**src/rtl/com8_pkg.sv**
```systemverilog
// Shared types, ASCII constants and helpers for the com8 transmit scheduler.
package com8_pkg;

  localparam int unsigned NCH    = 8;
  localparam int unsigned CH_W   = 3;
  localparam int unsigned BYTE_W = 8;

  localparam logic [BYTE_W-1:0] TAG_D   = 8'h44;
  localparam logic [BYTE_W-1:0] TERM_LF = 8'h0A;
  localparam logic [BYTE_W-1:0] ASCII_0 = 8'h30;
  localparam logic [BYTE_W-1:0] ASCII_A = 8'h41;

  typedef enum logic [2:0] {
    ST_IDLE,
    ST_TAG,
    ST_ADDR,
    ST_HI,
    ST_LO,
    ST_TRM
  } state_t;

  // Uppercase ASCII hex digit for one nibble.
  function automatic logic [BYTE_W-1:0] hex_nibble(input logic [3:0] nib);
    logic [BYTE_W-1:0] r;
    if (nib < 4'd10) r = ASCII_0 + BYTE_W'(nib);
    else             r = ASCII_A + BYTE_W'(nib - 4'd10);
    return r;
  endfunction

endpackage

```
**src/rtl/com8_tx_sched_if.sv**
```systemverilog
// Byte handshake between the scheduler and the UART TX byte engine.
interface com8_tx_sched_if;
  import com8_pkg::*;

  logic [BYTE_W-1:0] tx_data;
  logic              tx_valid;
  logic              tx_ready;

  modport master (output tx_data, output tx_valid, input tx_ready);
  modport slave  (input tx_data, input tx_valid, output tx_ready);
endinterface

```
**src/rtl/com8_rr_arb.sv**
```systemverilog
// Combinational 8-way round-robin arbiter; search starts just after the last winner.
module com8_rr_arb
  import com8_pkg::*;
(
  input  logic [NCH-1:0]  req,
  input  logic [CH_W-1:0] last,
  output logic            gnt_valid,
  output logic [CH_W-1:0] gnt_idx
);

  logic [CH_W-1:0] idx;

  always_comb begin
    gnt_valid = 1'b0;
    gnt_idx   = last;
    idx       = last;
    for (int i = 1; i <= NCH; i++) begin
      idx = last + CH_W'(i);
      if (!gnt_valid && req[idx]) begin
        gnt_valid = 1'b1;
        gnt_idx   = idx;
      end
    end
  end

endmodule

```
**src/rtl/com8_tx_sched.sv**
```systemverilog
// Change/read-triggered channel reporter: arbitrates pending channels and
// serialises each as a 5-byte ASCII frame onto the UART TX byte handshake.
module com8_tx_sched
  import com8_pkg::*;
#(
  parameter logic [BYTE_W-1:0] TAG       = TAG_D,
  parameter logic [BYTE_W-1:0] TERM      = TERM_LF,
  parameter logic [NCH-1:0]    CHANGE_EN = 8'hFF
) (
  input  logic                    clk,
  input  logic                    rst_n,
  input  logic [NCH*BYTE_W-1:0]   ch_data,
  input  logic                    rd_stb,
  input  logic [CH_W-1:0]         rd_addr,
  com8_tx_sched_if.master         tx,
  output logic                    busy
);

  state_t            state, state_nxt;
  logic [CH_W-1:0]   ch_q, ch_nxt;
  logic [BYTE_W-1:0] val_q, val_nxt;
  logic [CH_W-1:0]   last, last_nxt;
  logic [NCH-1:0]    pending, pend_nxt, pend_set, pend_clr;
  logic [BYTE_W-1:0] shadow     [NCH];
  logic [BYTE_W-1:0] shadow_nxt [NCH];
  logic [BYTE_W-1:0] ch_byte    [NCH];
  logic [BYTE_W-1:0] data_nxt;
  logic              valid_nxt, busy_nxt;
  logic              accept;
  logic              gnt_valid;
  logic [CH_W-1:0]   gnt_idx;

  assign accept = tx.tx_valid && tx.tx_ready;

  com8_rr_arb u_arb (
    .req       (pending),
    .last      (last),
    .gnt_valid (gnt_valid),
    .gnt_idx   (gnt_idx)
  );

  always_ff @(posedge clk or negedge rst_n) begin
    if (!rst_n) begin
      state       <= ST_IDLE;
      ch_q        <= '0;
      val_q       <= '0;
      last        <= CH_W'(NCH - 1);
      pending     <= '0;
      shadow      <= '{default: '0};
      tx.tx_data  <= '0;
      tx.tx_valid <= 1'b0;
      busy        <= 1'b0;
    end else begin
      state       <= state_nxt;
      ch_q        <= ch_nxt;
      val_q       <= val_nxt;
      last        <= last_nxt;
      pending     <= pend_nxt;
      shadow      <= shadow_nxt;
      tx.tx_data  <= data_nxt;
      tx.tx_valid <= valid_nxt;
      busy        <= busy_nxt;
    end
  end

  always_comb begin
    state_nxt  = state;
    ch_nxt     = ch_q;
    val_nxt    = val_q;
    last_nxt   = last;
    shadow_nxt = shadow;
    data_nxt   = tx.tx_data;
    valid_nxt  = tx.tx_valid;
    busy_nxt   = busy;
    pend_clr   = '0;
    pend_set   = '0;
    for (int n = 0; n < NCH; n++) ch_byte[n] = ch_data[n*BYTE_W +: BYTE_W];

    unique case (state)
      ST_IDLE: if (gnt_valid) begin
        ch_nxt              = gnt_idx;
        val_nxt             = ch_byte[gnt_idx];
        shadow_nxt[gnt_idx] = ch_byte[gnt_idx];
        pend_clr[gnt_idx]   = 1'b1;
        last_nxt            = gnt_idx;
        busy_nxt            = 1'b1;
        valid_nxt           = 1'b1;
        data_nxt            = TAG;
        state_nxt           = ST_TAG;
      end
      ST_TAG: if (accept) begin
        data_nxt  = ASCII_0 + BYTE_W'(ch_q);
        state_nxt = ST_ADDR;
      end
      ST_ADDR: if (accept) begin
        data_nxt  = hex_nibble(val_q[7:4]);
        state_nxt = ST_HI;
      end
      ST_HI: if (accept) begin
        data_nxt  = hex_nibble(val_q[3:0]);
        state_nxt = ST_LO;
      end
      ST_LO: if (accept) begin
        data_nxt  = TERM;
        state_nxt = ST_TRM;
      end
      ST_TRM: if (accept) begin
        data_nxt  = '0;
        valid_nxt = 1'b0;
        busy_nxt  = 1'b0;
        state_nxt = ST_IDLE;
      end
      default: state_nxt = ST_IDLE;
    endcase

    // Compare against the post-latch shadow so the value being framed is not re-flagged.
    for (int n = 0; n < NCH; n++) begin
      pend_set[n] = (CHANGE_EN[n] && (ch_byte[n] != shadow_nxt[n])) ||
                    (rd_stb && (rd_addr == CH_W'(n)));
    end
    pend_nxt = (pending & ~pend_clr) | pend_set;
  end

endmodule

```
**src/flat_wrapper.sv**
```systemverilog
// flat-port wrapper written by rule: the top's interface ports become plain ports
module com8_tx_sched_flat import com8_pkg::*;
#(
  parameter logic [BYTE_W-1:0] TAG       = TAG_D,
  parameter logic [BYTE_W-1:0] TERM      = TERM_LF,
  parameter logic [NCH-1:0]    CHANGE_EN = 8'hFF
)
  (clk, rst_n, ch_data, rd_stb, rd_addr, busy, tx_tx_data, tx_tx_valid, tx_tx_ready);
  com8_tx_sched_if tx_i ();
  input  logic clk;
  input  logic rst_n;
  input  logic [NCH*BYTE_W-1:0] ch_data;
  input  logic rd_stb;
  input  logic [CH_W-1:0] rd_addr;
  output logic busy;
  output wire logic [$bits(tx_i.tx_data)-1:0] tx_tx_data;
  output wire logic [$bits(tx_i.tx_valid)-1:0] tx_tx_valid;
  input wire logic [$bits(tx_i.tx_ready)-1:0] tx_tx_ready;
  assign tx_tx_data = tx_i.tx_data;
  assign tx_tx_valid = tx_i.tx_valid;
  assign tx_i.tx_ready = tx_tx_ready;
  com8_tx_sched #(.TAG(TAG), .TERM(TERM), .CHANGE_EN(CHANGE_EN)) u_core (.clk(clk), .rst_n(rst_n), .ch_data(ch_data), .rd_stb(rd_stb), .rd_addr(rd_addr), .tx(tx_i), .busy(busy));
endmodule
```
**config.mk**
```make
export PLATFORM = ihp-sg13g2
export DESIGN_NAME = com8_tx_sched_flat
export DESIGN_NICKNAME = d
export VERILOG_FILES = /design/src/rtl/com8_pkg.sv /design/src/rtl/com8_tx_sched_if.sv /design/src/rtl/com8_rr_arb.sv /design/src/rtl/com8_tx_sched.sv /design/src/flat_wrapper.sv
export SDC_FILE = /design/constraint.sdc
export NUM_CORES = 1
export LEC_CHECK = 0
export BUFFER_PORTS_ARGS = -buffer_cell sg13g2_buf_4
export CORE_MARGIN = 24
export CORE_UTILIZATION = 30
export DETAILED_ROUTE_END_ITERATION = 12
export HOLD_SLACK_MARGIN = 0.1
export MAX_ROUTING_LAYER = Metal4
export PLACE_DENSITY = 0.52
export SYNTH_ARGS = -nofsm -noshare
export SYNTH_HDL_FRONTEND = slang
export SYNTH_HIERARCHICAL = 1
export SYNTH_SLANG_ARGS = --single-unit
```
**constraint.sdc**
```tcl
create_clock -name clk -period 7.3 [get_ports clk]
set_clock_uncertainty 0.1 [all_clocks]
set_input_delay 0.365 -clock clk [delete_from_list [all_inputs] [get_ports clk]]
set_output_delay 0.365 -clock clk [all_outputs]
set_load 0.005 [all_outputs]
```
==> metrics.txt, run 1 <==
worst endpoint data arrival time 3680 ps; worst path cell trace inv_1, buf_1, buf_1, mux4_1, mux2_1, or4_1, a221oi_1, a221oi_1, xnor2_1, buf_1, buf_1, buf_1, mux2_1, a22oi_1, and4_1, a221oi_1, or3_1; CTS tree built; Metal4 Resource Use GR 0.001341; placed cell count 760; leak pwr 1552 nW; final hold violation count 0; via-per-instance ratio 6.777; minimum clock period 3590 ps; Die W 242.0 um; final setup vio count 0; Syn Nets 739; Post-CTS Setup Bufs 0; outcome finished with violations; synth warn 5; CTS root buf buf_8; Slew Limit Fails 0; full die area 58,540 um2; final global-route overflow total 0; Reg clk slew, reported paths 30 ps; max frequency 0.2785 GHz; antenna cells 0; initial core utilization 0.3079; CP Max Fanout 8; Hold Path Class input pin to flop; routed len/inst 35.71 um; CTS H-tree lvls 4; clk buf depth 2; Core Area 36,650 um2; Worst Hold Depth 3; CP max-delay cell and4_1; RSZ-0062 raised after global routing no; sequential fraction of the synthesis area 0.4167; GR Layer Usage Metal2 0.1473; Post-CTS Hold Fix Bufs 0; share of cells above drive strength 1 0.1416; Placer Congestion 0.6293; failing checks fanout limit; Mapped Area 11,290 um2; post-synth top area cell dfrbpq_1; most used cell, CP buf_1; CP startpoint kind flop; Data required, critical path 7390 ps; Worst-Margin Slew 519.3 ps; DRT Wirelength 27,750 um; worst-skew pair later-pin latency 300 ps; vias 5,266; max_slew headroom 0.7929; Yosys top cell area share 0.4167; # DRC 0; die height 242.0 um; worst reg2reg path depth 17; # rows 50; antenna violations before repair 0; Tapcell Cnt 0; post-route ant nets 0; Crit Path Category flop to flop; Top Ports 81; Netlist cell types 39; first-pass GRT wire length 41,150 um; CTS Buf Count 17; cell area power density 212.3 nW/um2; HPWL Detailed 22,920 um; All-Layer GR Usage 0.08860; CP Capture Type flop; DR pass1 iterations 4; Post-Syn Instances 668; Sink Count 96; fin nets 850; largest cells by area after synthesis dfrbpq_1 (42%), mux2_1 (9.0%), mux4_1 (4.7%); synthesized flop and latch total 96; Iter 0 DRT Violations 301; GR Util Metal3 0.1110; Max-Cap Viols 0; final worst path period share 0.4918; final non-filler cell total 777; setup_tns 0 ps; P&R area growth vs syn 15.85%; vias in the first global route 5,626; Tot Pwr 2.776 mW; max-fanout violation count 1; number of gates resized after CTS 0; largest stage delay on the critical path 310 ps; port bufs 79; largest net degree at the start of global routing 17; global routing's busiest layer Metal2; worst vdd ir 3.540 mV; average cell area after synthesis 16.89 um2
## registers in the layout, indices dropped and copies added, names as in the netlist
register and cells:
u_core/shadow 64, u_core/val_q 8, u_core/ch_q 3, u_core/tx.tx_data 6
u_core/busy 1, u_core/state 3, u_core/last 3, u_core/pending 8
## path summary, 6_finish.rpt
check	startpoint	end	slack, ps
min	rd_addr[2]	u_core/pending[4]	160
min reg2reg	u_core/shadow[7]	u_core/shadow[7]	190
max	u_core/last[0]	u_core/pending[2]	3710
min in group asynchronous	rst_n	u_core/shadow[46]	180
max in group asynchronous	rst_n	u_core/shadow[61]	5870
max reg2reg	u_core/last[0]	u_core/pending[2]	3710
## critical path: cells and delay by family, from the launching register on
kind                      cells  cell delay (ps)
buffers and inverters         6             1170
and+or+nand+nor               3              710
muxes                         3              660
AOI/OAI and AO/OA             4              480
xor gates and xnor gates      1              190
DFF                           1              160
## final cells by class
cell class	instances	area, um2
Fill cell	2344	23580
Multi-Input combinational cell	493	5868
Sequential cell	96	4703
Timing Repair Buffer	137	1568
Clock buffer	17	749.3
Inverter	33	179.6
Tie cell	1	7.258
## Yosys cell counts
| cell | n |
|---|---|
| nand3_1 | 18 |
| a21oi_2 | 1 |
| mux2_2 | 2 |
| xor2_1 | 32 |
| xnor2_1 | 25 |
| nand2_2 | 1 |
| buf_2 | 16 |
| or2_1 | 8 |
| mux4_1 | 14 |
| dfrbpq_1 | 96 |
| nor2b_1 | 24 |
| nor3_1 | 12 |
| nor2_2 | 4 |
| nand4_1 | 14 |
| nand3b_1 | 4 |
| and4_1 | 4 |
| nand2b_1 | 14 |
| nor4_2 | 2 |
| nor2b_2 | 2 |
| nor4_1 | 13 |
| or4_1 | 3 |
| mux2_1 | 56 |
| inv_1 | 33 |
| o21ai_1 | 53 |
| tielo | 1 |
| nand2_1 | 38 |
| and3_1 | 1 |
| a21o_1 | 6 |
| and2_1 | 11 |
| nand2b_2 | 2 |
| buf_8 | 1 |
| nor2_1 | 47 |
| buf_4 | 11 |
| or3_1 | 4 |
| buf_16 | 2 |
| a22oi_1 | 18 |
| buf_1 | 15 |
| a221oi_1 | 13 |
| a21oi_1 | 47 |
## power by group
part / switching [mW] / total (mW) / internal [mW]
clock: 0.160 / 0.490 / 0.328
sequential: 0.100 / 1.12 / 1.02
combinational: 0.632 / 1.17 / 0.534
## per-stage QoR
step / setup slack [ps] / instance area (um2) / hold slack (ps) / util
2_1_floorplan: 4908 / 11290 / 162.5 / -
3_3_place_gp: 3841 / 12330 / 174.0 / 0.3363
3_5_place_dp: 3747 / 12330 / 178.3 / 0.3363
4_1_cts: 3724 / 13070 / 132.5 / 0.3567
5_1_grt: 3526 / 13070 / 105.3 / 0.3567
6_report: 3710 / 13070 / 155.3 / 0.3567
## cell usage in the layout, fill, tap and decap left out, drive strengths merged, types with 14 or more instances in the layout
| master | instances |
|---|---|
| a22oi | 18 |
| nand4 | 14 |
| mux4 | 14 |
| xor2 | 32 |
| mux2 | 58 |
| nor4 | 15 |
| a21oi | 48 |
| nand3 | 18 |
| inv | 33 |
| o21ai | 53 |
| nor2b | 26 |
| nand2b | 16 |
| nor2 | 51 |
| buf | 154 |
| dfrbpq | 96 |
| xnor2 | 25 |
| nand2 | 39 |
## logic make-up after synthesis
group                     Yosys count  share of synthesized area
AOI/OAI and AO/OA                 138                     0.1225
and+or+nand+nor                   226                     0.1833
buffers and inverters              78                    0.06270
other                               1                  0.0006431
muxes                              72                     0.1408
DFF                                96                     0.4167
xor gates and xnor gates           57                    0.07332
## per-layer routing
metal | routed length (um) | up-vias
Metal5 | 0 | -
Metal4 | 868 | 0
Metal3 | 13380 | 103
Metal2 | 13500 | 2500
Metal1 | - | 2663
No activity file was read; power rests on OpenSTA's default activity.
==> inputs of run 2 (changes only) <==
--- a/config.mk
+++ b/config.mk
@@ -11,7 +11,7 @@
 export DETAILED_ROUTE_END_ITERATION = 12
 export HOLD_SLACK_MARGIN = 0.1
 export MAX_ROUTING_LAYER = Metal4
-export PLACE_DENSITY = 0.52
+export PLACE_DENSITY = 0.53
 export SYNTH_ARGS = -nofsm -noshare
 export SYNTH_HDL_FRONTEND = slang
 export SYNTH_HIERARCHICAL = 1
==> constraint.sdc (replaced) <==
create_clock -name clk -period 3.1 [get_ports clk]
set_clock_uncertainty 0.1 [all_clocks]
set_input_delay 0.155 -clock clk [delete_from_list [all_inputs] [get_ports clk]]
set_output_delay 0.155 -clock clk [all_outputs]
set_load 0.005 [all_outputs]
==> metrics.txt, run 2 (synthesis results as in run 1) <==
CP max-delay cell mux4_1; Clock Power Share 0.170; max reg flops 64; Metal4 wire length 525 um; combinational power share 0.442; leak pwr 1513 nW; most used cell, CP mux2_1; CTS Buf Count 17; worst setup margin 209.3 ps; vias in the first global route 5,825; Placer Congestion 0.6244; worst-skew pair later-pin latency 300 ps; via-per-instance ratio 6.529; Max-Cap Viols 0; worst endpoint data arrival time 2980 ps; P&R area growth vs syn 24.53%; Data required, critical path 3180 ps; worst vdd ir 7.458 mV; CP Max Fanout 8; antenna cells 0; biggest regs u_core/shadow x64, u_core/pending x8, u_core/val_q x8; die height 242.0 um; final global-route overflow total 0; outcome finished with violations; post-route ant nets 0; Reg clk slew, reported paths 30 ps; hold_ws 128.9 ps; worst path cell trace inv_1, buf_4, mux2_1, mux4_1, nor3_1, nand2_1, a221oi_1, xnor2_1, buf_2, nor2b_2, and4_1, buf_1, mux2_1; share of cells above drive strength 1 0.1483; CTS H-tree lvls 4; Crit Path Category flop to flop; DR pass1 iterations 4; All-Layer GR Usage 0.08962; port bufs 79; minimum clock period 2891 ps; clk buf depth 2; CTS root buf buf_8; initial core utilization 0.3079; CTS tree built; antenna violations before repair 0; Largest Register u_core/shadow; Worst-Margin Slew 339.2 ps; vias 5,504; Metal2 WL 14,310 um; final hold violation count 0; max_slew headroom 0.8647; HPWL Detailed 23,300 um; most frequent cells in the layout dfrbpq_1 (96), buf_4 (82), buf_1 (69); cell area power density 485.0 nW/um2; Iter 0 DRT Violations 302; final worst path period share 0.9325; max frequency 0.3459 GHz; final setup vio count 0; final non-filler cell total 843; # rows 50; most common cell after layout, fill and taps aside dfrbpq_1; failing checks fanout limit; Sink Count 96; part of the power in registers 0.388; number of fill cells 2,281; Hold Path Class input pin to flop; # DRC 0; full die area 58,540 um2; fin nets 916; Top Ports 81; DRT Wirelength 28,240 um; first-pass GRT wire length 42,090 um; CP startpoint kind flop; placed cell count 773; Die W 242.0 um; switching share of power 0.3159; Int Power 4.661 mW; Core Area 36,650 um2; dpl ws 152.6 ps; largest net degree at the start of global routing 17; Slew Limit Fails 0; Tot Pwr 6.816 mW; CP Capture Type flop; Tapcell Cnt 0; routed len/inst 33.50 um; net load switching power 2.153 mW; Metal3 Wirelength 13,410 um; max-fanout violation count 1; largest stage delay on the critical path 290 ps
run 2: area by class of cell:
type	instances	area, um2	area share
Multi-Input combinational cell	493	5875	0.4180
Sequential cell	96	4703	0.3346
Timing Repair Buffer	203	2540	0.1807
Clock buffer	17	749.3	0.05332
Inverter	33	179.6	0.01278
Tie cell	1	7.258	0.0005164
run 2: timing repair:
| action | CTS | global route |
|---|---|---|
| hold endpoints to repair | 43 | 0 |
| hold buffers | 42 | 0 |
| setup buffers | 0 | 11 |
| resized for setup | 0 | 4 |
| endpoints found under the setup margin | 0 | 22 |
run 2: stage by stage:
step	cell area, um2	TNS (ps)	util
after global placement	12530	0	0.3418
after detailed placement	12530	0	0.3418
after floorplan	11290	0	-
after CTS	13960	0	0.3809
after global routing	14050	-19.55	0.3835
final	14050	0	0.3835
run 2: worst paths after layout:
check | from | to | slack [ps] | depth (start not counted)
worst max-delay path | u_core/last[0] | u_core/shadow[43] | 210 | 13
worst min-delay path | ch_data[44] | u_core/pending[5] | 130 | 4
worst max register to register | u_core/last[0] | u_core/shadow[43] | 210 | 13
worst min register to register | u_core/shadow[7] | u_core/shadow[7] | 190 | 2
max in group asynchronous | rst_n | u_core/state[0] | 1790 | 5
min in group asynchronous | rst_n | u_core/shadow[6] | 340 | 2
run 2: metal layers:
| layer | share of wire | up-vias | track usage |
|---|---|---|---|
| Metal1 | - | 2789 | - |
| Metal2 | 0.51 | 2641 | 0.1525 |
| Metal5 | 0 | - | - |
| Metal3 | 0.47 | 74 | 0.1101 |
| Metal4 | 0.019 | 0 | 0.0006704 |
run 2: power by group through the flow:
stage	clock [mW]	combinational [mW]	sequential, mW
6_report	1.16	3.01	2.64
5_1_grt	1.21	3.29	2.69
4_1_cts	1.17	2.97	2.65
3_5_place_dp	0	2.91	2.66
3_3_place_gp	0	2.92	2.66
2_1_floorplan	0	2.13	2.57
run 2: critical path, delay by kind of cell, from the launching register on:
kind,cells,cell delay [ps]
buffers and inverters,4,690
DFF,1,160
AOI/OAI and AO/OA,1,170
muxes,3,690
xor gates and xnor gates,1,260
and+or+nand+nor,4,700
==> inputs of run 3 (changes only) <==
--- a/config.mk
+++ b/config.mk
@@ -8,6 +8,7 @@
 export BUFFER_PORTS_ARGS = -buffer_cell sg13g2_buf_4
 export CORE_MARGIN = 24
 export CORE_UTILIZATION = 30
+export CTS_BUF_LIST = sg13g2_buf_8
 export DETAILED_ROUTE_END_ITERATION = 12
 export HOLD_SLACK_MARGIN = 0.1
 export MAX_ROUTING_LAYER = Metal4
==> metrics.txt, run 3 (synthesis results as in run 1) <==
most frequent cells in the layout dfrbpq_1 (96), buf_4 (82), buf_1 (59); worst r2r dst u_core/pending[2]; die height 242.0 um; leak pwr 1530 nW; Buf+Inv Stages, Crit Path 4; Iter 0 DRT Violations 311; vias in the first global route 5,785; worst endpoint data arrival time 2850 ps; All-Layer GR Usage 0.08858; biggest regs u_core/shadow x64, u_core/pending x8, u_core/val_q x8; worst reg2reg path depth 14; Die W 242.0 um; outcome finished with violations; Reg2Reg Launch Point u_core/last[0]; port bufs 79; Metal4 wire length 713 um; max reg flops 64; final non-filler cell total 827; Metal3 Wirelength 13,360 um; final hold violation count 0; DR pass1 iterations 5; Placer Congestion 0.6244; Largest Register u_core/shadow; Worst-Margin Slew 342.8 ps; CP Capture Type flop; CTS Buf Count 17; Sink Count 96; WHS Endpoint u_core/pending[7]; Max-Cap Viols 0; via-per-instance ratio 6.617; largest net degree at the start of global routing 17; max-fanout violation count 1; CTS root buf buf_8; minimum clock period 2831 ps; worst hold start rd_stb; final setup vio count 0; initial core utilization 0.3079; Metal2 WL 13,870 um; # rows 50; share of cells above drive strength 1 0.1487; RSZ-0062 raised after global routing no; post-route ant nets 0; Data required, critical path 3120 ps; FF-to-FF setup slack 270 ps; Worst Hold Depth 3; failing checks fanout limit; max_slew headroom 0.8633; # DRC 0; Slew Limit Fails 0; worst path cell trace inv_1, buf_4, mux2_1, mux4_1, nor4_2, a221oi_1, a22oi_1, buf_2, buf_2, mux2_1, a22oi_1, and4_1, a221oi_1, or3_1; most common cell after layout, fill and taps aside dfrbpq_1; max frequency 0.3532 GHz; largest stage delay on the critical path 280 ps; Crit Path Category flop to flop; Hold Path Class input pin to flop; clk buf depth 2; routed len/inst 33.79 um; first-pass GRT wire length 41,750 um; HPWL Detailed 23,300 um; Top Ports 81; number of fill cells 2,322; full die area 58,540 um2; antenna cells 0; Tapcell Cnt 0; Reg clk slew, reported paths 30 ps; fin nets 900; critical path's top delay family multiplexers; antenna violations before repair 0; CTS H-tree lvls 4; DRT Wirelength 27,940 um; final global-route overflow total 0; worst vdd ir 5.084 mV; setup_tns 0 ps; CP max-delay cell mux4_1; CTS tree built; CP Max Fanout 8; cell area power density 467.3 nW/um2; worst-skew pair later-pin latency 240 ps; P&R area growth vs syn 20.00%; vias 5,472; CP startpoint kind flop; Core Area 36,650 um2; placed cell count 773; final worst path period share 0.9133
==> run 3: changes by cell type in the layout (fill, tap and decap cells not counted), sizes merged <==
cell / delta
buf: -10
dlygate4sd3: -6
==> run 3: how the worst max path moves through the flow <==
stage | startpoint | endpoint | slack (ps) | cells after the start
final | u_core/last[0] | u_core/pending[2] | 270 | 14
after global routing | u_core/last[0] | u_core/shadow[7] | 30 | 15
after CTS | u_core/last[0] | u_core/shadow[43] | 140 | 12
after detailed placement | u_core/last[0] | u_core/shadow[43] | 150 | 12
after global placement | u_core/last[0] | u_core/shadow[7] | 220 | 15
after floorplan | u_core/last[0] | u_core/shadow[46] | 710 | 15
==> run 3: repair_timing <==
action | CTS | global route
gates resized for setup | 0 | 2
endpoints found under the hold margin | 39 | 0
setup endpoints to repair | 0 | 22
hold buffers | 36 | 0
setup buffers | 0 | 1
==> run 3: area by class of cell <==
cell class	instances	area, um2	area share
tie	1	7.258	0.0005359
inverter	33	179.6	0.01326
multi-input combinational	493	5868	0.4333
timing repair buffer	187	2384	0.1760
sequential	96	4703	0.3473
clock buffer	17	401.0	0.02961
==> run 3: per-stage QoR <==
step | worst slack (ps) | cell area (um2) | hold slack (ps) | utilization | total power, mW
floorplan | 707.8 | 11290 | 152.0 | - | 4.706
global placement | 224.4 | 12530 | 176.8 | 0.3418 | 5.574
detailed placement | 152.6 | 12530 | 177.7 | 0.3418 | 5.571
CTS | 141.2 | 13520 | 138.3 | 0.3688 | 6.326
global route | 34.86 | 13540 | 140.1 | 0.3695 | 6.695
finish | 268.9 | 13540 | 147.1 | 0.3695 | 6.328
==> run 3: per-layer routing <==
metal   part of all wire  global-route usage
Metal5                 0                   -
Metal4             0.026                   0
Metal3              0.48              0.1100
Metal2              0.50              0.1499
==> run 3: worst register-to-register path, stage by stage (launching register included) <==
cell      delay, ps
dfrbpq_1        170
inv_1           100
buf_4           170
mux2_1          190
mux4_1          280
nor4_2          250
a221oi_1        140
a22oi_1         190
buf_2           180
buf_2           150
mux2_1          190
a22oi_1          90
and4_1          240
a221oi_1        110
or3_1           160
==> run 3: where the power goes <==
part | switching (mW) | total [mW] | internal [mW]
sequential | 0.243 | 2.64 | 2.40
clock | 0.313 | 0.713 | 0.399
combinational | 1.51 | 2.97 | 1.47
total | 2.06 | 6.33 | 4.27
